[src/rtl/riscv_pkg.sv]
// Shared fetch-side types and constants for the core front end.
package riscv_pkg;

  localparam int ADDR_W = 8;
  localparam logic [ADDR_W-1:0] RESET_PC = '0;
  localparam logic [31:0] BUBBLE_INS = 32'h0;

  typedef struct packed {
    logic [31:0]       ins;
    logic [ADDR_W-1:0] pc;
  } fetch_entry_t;

endpackage

[src/rtl/fetch_fifo.sv]
// Small synchronous prefetch FIFO of fetch entries; flush wins over push.
module fetch_fifo
  import riscv_pkg::*;
#(
  parameter int DEPTH = 2
) (
  input  logic                         clk,
  input  logic                         Rst,
  input  logic                         push_i,
  input  logic                         pop_i,
  input  logic                         flush_i,
  input  fetch_entry_t                 wdata_i,
  output fetch_entry_t                 rdata_o,
  output logic [$clog2(DEPTH+1)-1:0]   count_o,
  output logic                         empty_o,
  output logic                         full_o
);

  localparam int PW = (DEPTH > 1) ? $clog2(DEPTH) : 1;
  localparam int CW = $clog2(DEPTH + 1);

  fetch_entry_t    mem_q [DEPTH];
  logic [PW-1:0]   wr_q, rd_q;
  logic [CW-1:0]   cnt_q;
  logic            do_push, do_pop;

  assign full_o  = (cnt_q == CW'(DEPTH));
  assign empty_o = (cnt_q == '0);
  assign count_o = cnt_q;
  assign rdata_o = mem_q[rd_q];

  // A push into a full FIFO is only accepted when a pop frees the slot.
  assign do_push = push_i && (!full_o || pop_i);
  assign do_pop  = pop_i && !empty_o;

  always_ff @(posedge clk) begin
    if (Rst || flush_i) begin
      wr_q  <= '0;
      rd_q  <= '0;
      cnt_q <= '0;
    end else begin
      if (do_push) wr_q <= wr_q + PW'(1);
      if (do_pop)  rd_q <= rd_q + PW'(1);
      cnt_q <= cnt_q + CW'(do_push) - CW'(do_pop);
    end
  end

  always_ff @(posedge clk) begin
    if (do_push) mem_q[wr_q] <= wdata_i;
  end

endmodule

[src/rtl/fetch_unit.sv]
// Instruction-fetch stage: owns the PC, talks to imem via req/gnt/rvalid,
// buffers responses and drives the IF/ID register.
module fetch_unit
  import riscv_pkg::*;
#(
  parameter int                ADDR_W     = riscv_pkg::ADDR_W,
  parameter int                FIFO_DEPTH = 2,
  parameter logic [ADDR_W-1:0] RESET_PC   = riscv_pkg::RESET_PC
) (
  input  logic              clk,
  input  logic              Rst,
  input  logic              debug,
  input  logic              hz,
  input  logic              branch_taken,
  input  logic [ADDR_W-1:0] branoff,
  output logic              imem_req,
  output logic [ADDR_W-1:0] imem_addr,
  input  logic              imem_gnt,
  input  logic              imem_rvalid,
  input  logic [31:0]       imem_rdata,
  output logic [31:0]       ins,
  output logic [ADDR_W-1:0] IF_ID_pres_adr
);

  localparam int CW = $clog2(FIFO_DEPTH + 1);

  logic [ADDR_W-1:0] pc_q, pc_d;
  logic [ADDR_W-1:0] infl_addr_q, infl_addr_d;
  logic              out_q, out_d;
  logic              epoch_q, epoch_d;
  logic              req_epoch_q, req_epoch_d;
  logic              req_q, req_d;
  logic              started_q;
  logic [31:0]       ins_q, ins_d;
  logic [ADDR_W-1:0] pres_q, pres_d;

  fetch_entry_t      push_entry, head;
  logic [CW-1:0]     fifo_count;
  logic [CW:0]       occupancy;
  logic              fifo_empty, fifo_full;
  logic              issue_ok, fire, redirect, rsp, push, pop;

  // Outstanding response reserves a slot so the FIFO can never overflow.
  assign occupancy = {1'b0, fifo_count} + {{CW{1'b0}}, out_q};
  assign issue_ok  = started_q && !debug && !out_q && !branch_taken &&
                     !fifo_full && (occupancy < (CW+1)'(FIFO_DEPTH));

  // A request seen at an edge without grant is held until granted.
  assign imem_req  = req_q || issue_ok;
  assign imem_addr = pc_q;
  assign fire      = imem_req && imem_gnt;
  assign redirect  = branch_taken && !debug;
  assign rsp       = imem_rvalid && out_q;
  assign push      = rsp && (req_epoch_q == epoch_q);
  assign pop       = !debug && !branch_taken && !hz && !fifo_empty;

  assign push_entry = '{ins: imem_rdata, pc: infl_addr_q};

  fetch_fifo #(.DEPTH(FIFO_DEPTH)) u_fifo (
    .clk     (clk),
    .Rst     (Rst),
    .push_i  (push),
    .pop_i   (pop),
    .flush_i (redirect),
    .wdata_i (push_entry),
    .rdata_o (head),
    .count_o (fifo_count),
    .empty_o (fifo_empty),
    .full_o  (fifo_full)
  );

  always_comb begin
    pc_d        = pc_q;
    infl_addr_d = infl_addr_q;
    out_d       = out_q;
    epoch_d     = epoch_q;
    req_epoch_d = req_epoch_q;
    req_d       = imem_req && !imem_gnt && !redirect;
    ins_d       = ins_q;
    pres_d      = pres_q;

    if (rsp) out_d = 1'b0;
    if (fire) begin
      out_d       = 1'b1;
      req_epoch_d = epoch_q;
      infl_addr_d = pc_q;
      pc_d        = pc_q + ADDR_W'(4);
    end
    // A grant coinciding with a redirect stays tagged with the old epoch.
    if (redirect) begin
      pc_d    = branoff & ~ADDR_W'(3);
      epoch_d = ~epoch_q;
    end

    if (debug) begin
      ins_d = ins_q;
    end else if (branch_taken) begin
      ins_d = BUBBLE_INS;
    end else if (hz) begin
      ins_d = ins_q;
    end else if (!fifo_empty) begin
      ins_d  = head.ins;
      pres_d = head.pc;
    end else begin
      ins_d = BUBBLE_INS;
    end
  end

  always_ff @(posedge clk) begin
    if (Rst) begin
      pc_q        <= RESET_PC;
      out_q       <= 1'b0;
      epoch_q     <= 1'b0;
      req_epoch_q <= 1'b0;
      req_q       <= 1'b0;
      started_q   <= 1'b0;
      ins_q       <= BUBBLE_INS;
      pres_q      <= '0;
    end else begin
      pc_q        <= pc_d;
      out_q       <= out_d;
      epoch_q     <= epoch_d;
      req_epoch_q <= req_epoch_d;
      req_q       <= req_d;
      started_q   <= 1'b1;
      ins_q       <= ins_d;
      pres_q      <= pres_d;
    end
  end

  always_ff @(posedge clk) begin
    infl_addr_q <= infl_addr_d;
  end

  assign ins            = ins_q;
  assign IF_ID_pres_adr = pres_q;

endmodule

[config.mk]
export PLATFORM = ihp-sg13g2
export DESIGN_NAME = fetch_unit
export DESIGN_NICKNAME = d
export VERILOG_FILES = /design/src/rtl/riscv_pkg.sv /design/src/rtl/fetch_fifo.sv /design/src/rtl/fetch_unit.sv
export SDC_FILE = /design/constraint.sdc
export NUM_CORES = 1
export LEC_CHECK = 0
export ABC_AREA = 1
export BUFFER_PORTS_ARGS = -buffer_cell sg13g2_buf_2
export CAP_MARGIN = 20
export CORE_MARGIN = 20
export CORE_UTILIZATION = 58
export CTS_BUF_LIST = sg13g2_buf_4
export DETAILED_ROUTE_END_ITERATION = 8
export GPL_TIMING_DRIVEN = 0
export PLACE_DENSITY = 0.87
export SKIP_CTS_REPAIR_TIMING = 1
export SYNTH_ARGS = -nofsm -noshare
export SYNTH_HDL_FRONTEND = slang
export SYNTH_SLANG_ARGS = --single-unit
[constraint.sdc]
create_clock -name clk -period 1.1 [get_ports clk]
set_input_delay 0.055 -clock clk [delete_from_list [all_inputs] [get_ports clk]]
set_output_delay 0.055 -clock clk [all_outputs]
set_load 0.05 [all_outputs]
* Word-level counts from Yosys, hierarchy flattened *
Memories as Yosys holds them, arrays and structs flattened. A register that Yosys moved wholly into a read port is not among the register bits.
Index checks and enable logic that the tools add are counted.
Widths: inputs -> output; s select.

word-level totals
  flip-flop bits (word level) = 65
  bits in writable memories = 80
  input bits = 47
  output and inout bits = 49
  logic and storage cells = 74
  memories kept = 1

memory list
  name          words  width  rd ports  clocked after Yosys merged registers in  wr ports  line              text
  u_fifo.mem_q  2      40     1         1                                        1         fetch_fifo.sv:22  fetch_entry_t mem_q [DEPTH];

cells by class
  add/sub/neg operators = 6
  $lt $le $gt $ge = 1
  eq/ne operators = 3
  muxes and demuxes = 12
  bitwise gates (word level) = 5
  reduce and logical (&&, ||, !) cells = 33

operators with widths
  kind                 number
  $mux 32              3
  $logic_and 1x1->1    16
  $mux 8               2
  $add 8x3->8 const B  1
  $logic_not 1->1      8
  $mux 1               7
  $not 1->1            5
  $reduce_and 4->1     1
  $reduce_bool 2->1    2
  $add 2x1->3          1
  $logic_or 1x1->1     3
  $lt 3x2->1 const B   1
  $add 1x1->1 const B  2
  $add 2x1->2          1
  $eq 2x2->1 const B   1
  $logic_not 2->1      1
  $ne 2x1->1 const B   1
  $reduce_and 2->1     1
  $reduce_or 2->1      1
  $sub 2x1->2          1
  $eq 1x1->1           1

* Logic depth before layout (Yosys ltp) *
Gate-level depths: netlist of run 1.

  word-level depth = 10
  mapped depth = 11
  gate-level depth less buffers = 9

* By module *
A second synthesis of run 1 with hierarchy kept.

second synthesis, totals
  cells, all modules = 685
  area, all modules = 12047.6 µm²

modules (own cells, without submodules)
  module      times used  cells an instance  area an instance (µm²)  seq. area each (µm²)
  fetch_fifo  1           385                7165.1                  4164.0
  fetch_unit  1           300                4882.6                  2792.4

* Worst setup path after synthesis of run 1 *
No wires, ideal clock.

  kind = reg-to-reg
  start = reg u_fifo.cnt_q[1] (netlist: u_fifo.count_o[1])
  end = reg pc_q[7] (netlist: imem_addr[7])
  library setup time = 0.118 ns
  arrival = 1.017 ns
  data required time = 0.982 ns
  path slack = -0.035 ns
  stages on the path, launching flop included = 11
  path buffers = 1
  cells stage by stage = dfrbpq_1 > nor2_1 > nand3_1 > nand2_1 > nand2_1 > buf_2 > nand2_2 > nand2_1 > nand2_1 > nor2b_1 > nor2b_1

between the ends
  longest elaborated chain between the ends = 7
  elaborated cells on any way between the ends = 9
  classes of those cells = add/sub: 1; order compare: 1; eq/ne: 1; reduce/logical: 6

RTL lines
  what                                                                 line               text
  from (decl)                                                          fetch_fifo.sv:24   logic [CW-1:0] cnt_q;
  from (signal assigned)                                               fetch_fifo.sv:44   cnt_q <= cnt_q + CW'(do_push) - CW'(do_pop);
  parallel branches: the longest is 3 deep, another holds $add 2x1->3  n/a
  $logic_and 1x1->1 (*)                                                fetch_unit.sv:46   !fifo_full && (occupancy < (CW+1)'(FIFO_DEPTH));
  $logic_or 1x1->1 (*)                                                 fetch_unit.sv:49   assign imem_req = req_q || issue_ok;
  named net imem_req                                                   fetch_unit.sv:16   output logic imem_req,
  $logic_and 1x1->1 (*)                                                fetch_unit.sv:51   assign fire = imem_req && imem_gnt;
  $reduce_bool 2->1 (no source line) (*)                               n/a
  to (signal assigned)                                                 fetch_unit.sv:120  pc_q <= pc_d;
  to (decl)                                                            fetch_unit.sv:27   logic [ADDR_W-1:0] pc_q, pc_d;

Mark *: on every way through the listed nets, which the timed path passes.
A chain may end at the register's enable or synchronous reset.

* Worst setup path in the final report of run 1 *
  start = reg out_q
  end = mem u_fifo.mem_q[0][24] in the netlist's numbering

between the ends
  longest elaborated chain between the ends = 5

RTL lines
  what                          line               text
  from (decl)                   fetch_unit.sv:29   logic out_q, out_d;
  from (signal assigned)        fetch_unit.sv:121  out_q <= out_d;
  $logic_and 1x1->1             fetch_unit.sv:53   assign rsp = imem_rvalid && out_q;
  $logic_and 1x1->1             fetch_unit.sv:54   assign push = rsp && (req_epoch_q == epoch_q);
  $logic_and 1x1->1             fetch_fifo.sv:33   assign do_push = push_i && (!full_o || pop_i);
  $mux 1                        fetch_fifo.sv:49   if (do_push) mem_q[wr_q] <= wdata_i;
  $mux 1 (not written as such)  fetch_fifo.sv:49
  to (decl)                     fetch_fifo.sv:22

No other way between the ends.

==> impl_metrics.csv, run 1 <==
group,metric,value,unit
status,status,"complete, but fails checks",
status,violations,"negative hold slack, max-fanout violations, negative setup slack",
timing,hold_violations,2,
cells_and_area,final_nets,1098,
clock_network,ctsLongestPathBuffers,3,
power_and_ir_drop,p_leak,338.5,nW
detailed_routing,wl,28.55,mm
setup_path,crit_top_cell,"buf_16",
detailed_routing,drt-metal2-wl,15.53,mm
synth,synth_area_leaders,"dfrbpq_1 59%, o21ai_1 7.8%, nand2_1 7.4%",
grt,grt_overflow_total,0,
synth,syn_avg_cell_area,17.05,um2
placement,dp_hpwl,16.60,mm
timing,slew_headroom,88.14,%
setup_path,crit_buf_inv,6,
timing,finalSetupViolCount,96,
timing,period_needed,1.410,ns
power_and_ir_drop,seq_power_share,63.6,%
power_and_ir_drop,switching_share,18.61,%
timing,clock.fmax,709.2,MHz
timing,period_share,128.2,%
synth,syn_area,0.01130,mm2
synth,yosys_most_used_dff,"dfrbpq_1",
grt,grt_pass1_wl,33.99,mm
floorplanning,nWellTaps,0,
timing,fanout_violations,1,
setup_path,required,1.34,ns
synth,yosysUniqueCellTypes,25,
timing,drv_slew,0,
detailed_routing,routed-wl-metal4,2.168,mm
placement,dp_cells,929,
floorplanning,rows,36,
power_and_ir_drop,clock_power_share,25.7,%
clock_network,clk_latency,0.39,ns
detailed_routing,firstDrtPassIters,5,
setup_path,cpPeakStageDelay,0.20,ns
power_and_ir_drop,intPower,9.632,mW
floorplanning,initial_core_util,59.66,%
grt,grt_max_degree,17,
setup_path,critPathSlowestCell,"dfrbpq_2",
detailed_routing,wl_per_cell,26.98,um
detailed_routing,drc,0,
power_and_ir_drop,peakVddDrop,15.89,mV
synth,synth_most_common_cell,"dfrbpq_1",
power_and_ir_drop,powerDensity,735.2,mW/mm2
floorplanning,dieArea,0.03225,mm2
floorplanning,core_area,0.01894,mm2
clock_network,clkSlewWorstSetupHoldPaths,0.04,ns
timing,hold_ws,-0.1055,ns
power_and_ir_drop,power,11.83,mW
cells_and_area,regArea,0.006672,mm2
timing,finalSetupTns,-17.35,ns
setup_path,cp_max_fo,8,
setup_path,worst_path_dominant_cell_family,"buffers and inverters",
synth,yosys.area.top_type,"dfrbpq_1",
power_and_ir_drop,combPwrFrac,10.7,%
cells_and_area,multi_input_area,0.003750,mm2
clock_network,root_buffer,"buf_4",
synth,yosysTopAreaCellShare,58.95,%
clock_network,htreeDepth,5,
cells_and_area,drive_above_1_share,23.16,%
timing,finClkSkew,0.01718,ns
synth,seq_area_frac_synth,58.95,%
synth,ys_warn_count,1,
detailed_routing,via_per_inst,5.642,
setup_path,crit_arrival,1.65,ns
detailed_routing,ant_nets,0,
placement,routabilityCongestion,0.5168,
cells_and_area,final_cells,1058,
setup_path,startpoint_type,"register",
setup_path,endpoint_kind,"register",
clock_network,cts_tree,"built",
grt,antenna_found_initial,0,
clock_network,cts_sinks,136,
flow_run,cap_violations,0,
cells_and_area,diodes,0,
synth,ys_top_cells_by_count,"136 x dfrbpq_1, 115 x nand2_1, 97 x o21ai_1",
floorplanning,die_w,179.6,um
detailed_routing,vias,5969,
clock_network,numCtsBuffers,49,
cells_and_area,syn2layout_area_growth,42.41,%
power_and_ir_drop,switching_power,2.202,mW
timing,worst_slack,-0.3100,ns
setup_path,critPathKind,"reg -> reg",
setup_path,cp_cell_sequence,"nand2_2, a21o_1, a21oi_2, buf_2, nand3_1, buf_4, buf_16, buf_16, buf_16, buf_16, o21ai_1",
min_path,hp-class,"in -> reg",
floorplanning,die-height,179.6,um
timing,rsz0062_at_grt,"yes",
synth,postSynthCellCount,663,
timing,tightest_slew,0.2973,ns
placement,port_buffers,88,
cells_and_area,fillers,546,
grt,grt_pass1_vias,5241,
detailed_routing,wl_metal3,10.84,mm
floorplanning,io_pins,96,
detailed_routing,drtIter0Drc,387,
grt,grt_usage,9.326,%
synth,ys_ff_latch,136,
## path summary, 6_finish.rpt
kind                            start             endpoint  slack [ns]  cells past startpoint
setup / recovery                out_q  u_fifo.mem_q[0][24]       -0.31                     11
hold / removal         imem_rdata[15]  u_fifo.mem_q[1][23]       -0.11                      3
setup reg to reg                out_q  u_fifo.mem_q[0][24]       -0.31                     11
hold reg to reg   u_fifo.mem_q[0][12]  u_fifo.mem_q[0][12]        0.29                      2
## registers in the layout, summed over array words and instances, names as in the netlist, 2 cells and up, named ones only
name	flops
infl_addr_q	6
ins	32
IF_ID_pres_adr	6
u_fifo.count_o	2
u_fifo.mem_q	76
imem_addr	6
## layout make-up
class                      count  area share [%]
tie                          140           6.313
sequential                   136           41.45
clock inverter                 9          0.3044
multi-input combinational    422           23.30
clock buffer                  49           4.419
buffer                        46           5.039
timing repair buffer         201           17.29
inverter                      55           1.883
## tightest hold or removal path: stages
cell,delay (ns)
buf_2,0.06
inv_1,0.06
o21ai_1,0.07
## metrics by stage
| stage | util (%) | area (um2) | setup WS (ns) | hold slack [ns] |
|---|---|---|---|---|
| after floorplan | - | 12310 | 0.007066 | 0.1109 |
| after global placement | 69.20 | 13110 | -0.06689 | 0.1892 |
| after detailed placement | 70.73 | 13400 | -0.6683 | 0.1977 |
| after CTS | 74.74 | 14160 | -0.6982 | -0.1914 |
| after global routing | 84.97 | 16100 | -0.4003 | -0.1291 |
| final | 84.97 | 16100 | -0.3100 | -0.1055 |
## cell usage in the layout (no fill, tap or decap), types with 5 or more instances in the layout
cell / netlist / final
nand2_2: 11 / 28
buf_2: 7 / 102
buf_8: 8 / 22
buf_1: 23 / 53
o21ai_1: 97 / 97
buf_4: 7 / 58
buf_16: 3 / 22
nand2_1: 115 / 98
dlygate4sd3_1: 0 / 39
nor2b_1: 41 / 41
inv_1: 54 / 62
nand2b_1: 33 / 33
xnor2_1: 5 / 5
nor2_1: 14 / 13
tiehi: 1 / 136
dfrbpq_2: 0 / 5
nand3_1: 6 / 6
dfrbpq_1: 136 / 131
a21oi_1: 90 / 88
## logic make-up after synthesis
family | after synthesis | synth area share (%)
simple gates | 226 | 16.26
compound gates | 189 | 15.25
flops | 136 | 58.95
buf+inv | 103 | 8.476
xor+xnor | 6 | 0.7706
other cells | 2 | 0.1284
mux | 1 | 0.1605
## routing by layer
layer	global-route usage, %	vias to the layer above	share of wire (%)
Metal5	0	-	0.053
Metal4	0	2	7.6
Metal3	14.15	298	38
Metal2	24.31	2778	54
Metal1	-	2891	-
## power by group through the flow
stage	clock (mW)	combinational (mW)	sequential, mW
after floorplan	0	0.765	7.54
after global placement	0	0.953	7.54
after detailed placement	0	0.992	7.56
after CTS	2.96	1.01	7.48
after global routing	3.25	1.37	7.54
final	3.05	1.27	7.52
(Power assumes the default switching activity.)
==> run 2: changes to the inputs <==
Settings changed: ABC_AREA 1 to default, CORE_UTILIZATION 58 to 57.
==> run 2 against run 1 <==
  * The run still ends with negative hold slack, max-fanout violations, negative setup slack unresolved
  * Final area shrank 7.2%
  * Clock power shrank 3%
  * Combinational power shrank 30%
  * Register-to-register slack hardly changed
  * Clock skew fell by 0.0027 ns
  * Critical path type unchanged
  * Largest cell class unchanged
  * Largest power group unchanged
  * Highest routed layer is now Metal4
==> impl_metrics.csv, run 2 <==
group,metric,value,unit
power_and_ir_drop,peakVddDrop,8.998,mV
floorplanning,nWellTaps,0,
setup_path,r2r_slack,-0.32,ns
cells_and_area,drive_above_1_share,22.96,%
timing,hold_ws,-0.006574,ns
floorplanning,initial_core_util,59.25,%
min_path,hp-start,"branch_taken",
detailed_routing,wl_per_cell,26.96,um
detailed_routing,via_per_inst,5.520,
grt,grt_max_degree,17,
floorplanning,rows,35,
clock_network,root_buffer,"buf_4",
synth,ys_top_cells_by_count,"136 x dfrbpq_1, 112 x mux2_1, 49 x nor2_1",
grt,antenna_found_initial,0,
synth,ys_warn_count,1,
clock_network,cts_sinks,136,
setup_path,cp_cell_sequence,"xnor2_1, nand3_1, buf_4, or2_1, or2_1, buf_8, buf_16, buf_16, buf_16, buf_16, mux2_1",
placement,placed_area,0.01276,mm2
cells_and_area,final_nets,873,
power_and_ir_drop,p_leak,333.7,nW
detailed_routing,drc,0,
cells_and_area,syn2layout_area_growth,39.31,%
synth,synth_xor_area_share,1.218,%
cells_and_area,largest_register_ffs,76,
setup_path,crit_top_cell,"buf_16",
grt,grt_overflow_total,0,
clock_network,numCtsBuffers,49,
setup_path,required,1.36,ns
grt,grt_pass1_vias,4530,
cells_and_area,layout_common_cells,"136 x tiehi, 132 x dfrbpq_1, 112 x mux2_1",
synth,synthMuxAreaShare,18.95,%
synth,yosys_most_used_dff,"dfrbpq_1",
detailed_routing,ant_nets,0,
synth,yosysUniqueCellTypes,30,
setup_path,crit_arrival,1.67,ns
timing,tightest_slew,0.2527,ns
timing,period_needed,1.418,ns
cells_and_area,post-route-cell-area,0.01494,mm2
cells_and_area,final_cells,832,
timing,drv_slew,0,
detailed_routing,highest_layer,"Metal4",
timing,fanout_violations,1,
synth,postSynthCellCount,458,
power_and_ir_drop,powerDensity,753.7,mW/mm2
cells_and_area,fillers,568,
timing,slew_headroom,89.92,%
setup_path,critPathSlowestCell,"dfrbpq_2",
setup_path,cp_max_fo,8,
detailed_routing,routed-wl-metal4,951,um
floorplanning,io_pins,96,
timing,period_share,128.9,%
placement,dp_hpwl,15.00,mm
cells_and_area,layout_commonest_cell,"tiehi",
cells_and_area,regMostFlops,"u_fifo.mem_q",
synth,syn_area,0.01072,mm2
timing,hold_violations,1,
cells_and_area,diodes,0,
synth,synth_area_leaders,"dfrbpq_1 62%, mux2_1 19%, a22oi_1 3.3%",
synth,yosys.area.top_type,"dfrbpq_1",
synth,synth_simple_gate_area_share,6.938,%
timing,worst_slack,-0.3180,ns
setup_path,cpPeakStageDelay,0.20,ns
timing,finClkSkew,0.01450,ns
setup_path,endpoint_kind,"register",
synth,synth_compound_area_share,6.114,%
cells_and_area,final_core_util,82.54,%
min_path,hp-class,"in -> reg",
min_path,whs_path_depth,4,
clock_network,clkSlewWorstSetupHoldPaths,0.04,ns
placement,routabilityCongestion,0.5289,
detailed_routing,wl_metal3,9.030,mm
grt,grt_pass1_wl,30.66,mm
status,violations,"negative hold slack, max-fanout violations, negative setup slack",
timing,clock.fmax,705.2,MHz
setup_path,startpoint_type,"register",
min_path,holdPathEnd,"req_q",
clock_network,cts_tree,"built",
detailed_routing,drt-metal2-wl,12.45,mm
synth,yosysTopAreaCellShare,62.14,%
clock_network,clk_latency,0.38,ns
status,status,"complete, but fails checks",
clock_network,htreeDepth,5,
synth,synth_comb_area_leader,"multiplexers",
floorplanning,dieArea,0.03139,mm2
synth,ys_ff_latch,136,
detailed_routing,firstDrtPassIters,5,
timing,finalSetupViolCount,85,
floorplanning,die-height,177.2,um
floorplanning,core_area,0.01810,mm2
setup_path,critPathKind,"reg -> reg",
setup_path,r2r_end,"u_fifo.mem_q[1][36]",
flow_run,cap_violations,0,
synth,synth_most_common_cell,"dfrbpq_1",
setup_path,timing.rr.start,"req_epoch_q",
detailed_routing,drtIter0Drc,251,
detailed_routing,wl,22.43,mm
synth,syn_avg_cell_area,23.41,um2
synth,seq_area_frac_synth,62.14,%
detailed_routing,vias,4593,
placement,dp_slack,-0.7935,ns
placement,dp_cells,710,
floorplanning,die_w,177.2,um
setup_path,reg2reg_depth,11,
clock_network,ctsLongestPathBuffers,3,
grt,grt_usage,8.692,%
timing,rsz0062_at_grt,"yes",
setup_path,worstSetupStartpoint,"req_epoch_q",
placement,port_buffers,88,
run 2: worst max path at each step:
| stage | endpoint | slack, ns | cells after the start |
|---|---|---|---|
| after floorplan | u_fifo.mem_q[1][19] | -0.04 | 9 |
| after global placement | u_fifo.mem_q[1][33] | -0.13 | 9 |
| after detailed placement | u_fifo.mem_q[1][27] | -0.79 | 11 |
| after CTS | u_fifo.mem_q[1][27] | -0.82 | 11 |
| after global routing | u_fifo.mem_q[1][36] | -0.39 | 11 |
| final | u_fifo.mem_q[1][36] | -0.32 | 11 |
run 2: kinds of logic after synthesis:
kind of cell           count (synthesis)
AO/OA/AOI/OAI                         65
XOR/XNOR                               9
buffers and inverters                 43
flip-flops                           136
multiplexers                         112
other                                  2
AND/OR/NAND/NOR                       91
run 2: worst max-delay path: cells and delay by family, from the launching register on:
| kind | cells | cell delay (ns) |
|---|---|---|
| buffers and inverters | 6 | 0.48 |
| and+or+nand+nor | 3 | 0.38 |
| DFF | 1 | 0.20 |
| muxes | 1 | 0.14 |
| xor gates and xnor gates | 1 | 0.09 |
run 2: per-stage QoR:
stage          power (mW)  setup TNS (ns)
2_1_floorplan       8.005         -0.7981
3_3_place_gp        8.165          -7.009
3_5_place_dp        8.223          -41.49
4_1_cts             11.09          -39.75
5_1_grt             11.59          -23.53
6_report            11.26          -17.43
run 2: per-layer routing:
layer | track usage (%) | vias up
Metal3 | 13.43 | 115
Metal1 | - | 2316
Metal4 | 0 | 0
Metal5 | 0 | -
Metal2 | 22.40 | 2162
run 2: area by class of cell:
cell class | count | area (um2) | share of cell area [%]
sequential | 136 | 6670 | 44.65
clock buffer | 49 | 711.2 | 4.761
tie | 140 | 1016 | 6.802
buffer | 36 | 528.0 | 3.535
clock inverter | 8 | 43.55 | 0.2915
inverter | 6 | 38.10 | 0.2551
timing repair buffer | 180 | 2357 | 15.78
multi-input combinational | 277 | 3574 | 23.93
run 2: power by group:
part	internal (mW)	total, mW	switching [mW]
clock network	1.64	2.95	1.31
logic	0.532	0.891	0.359
registers	7.26	7.41	0.157
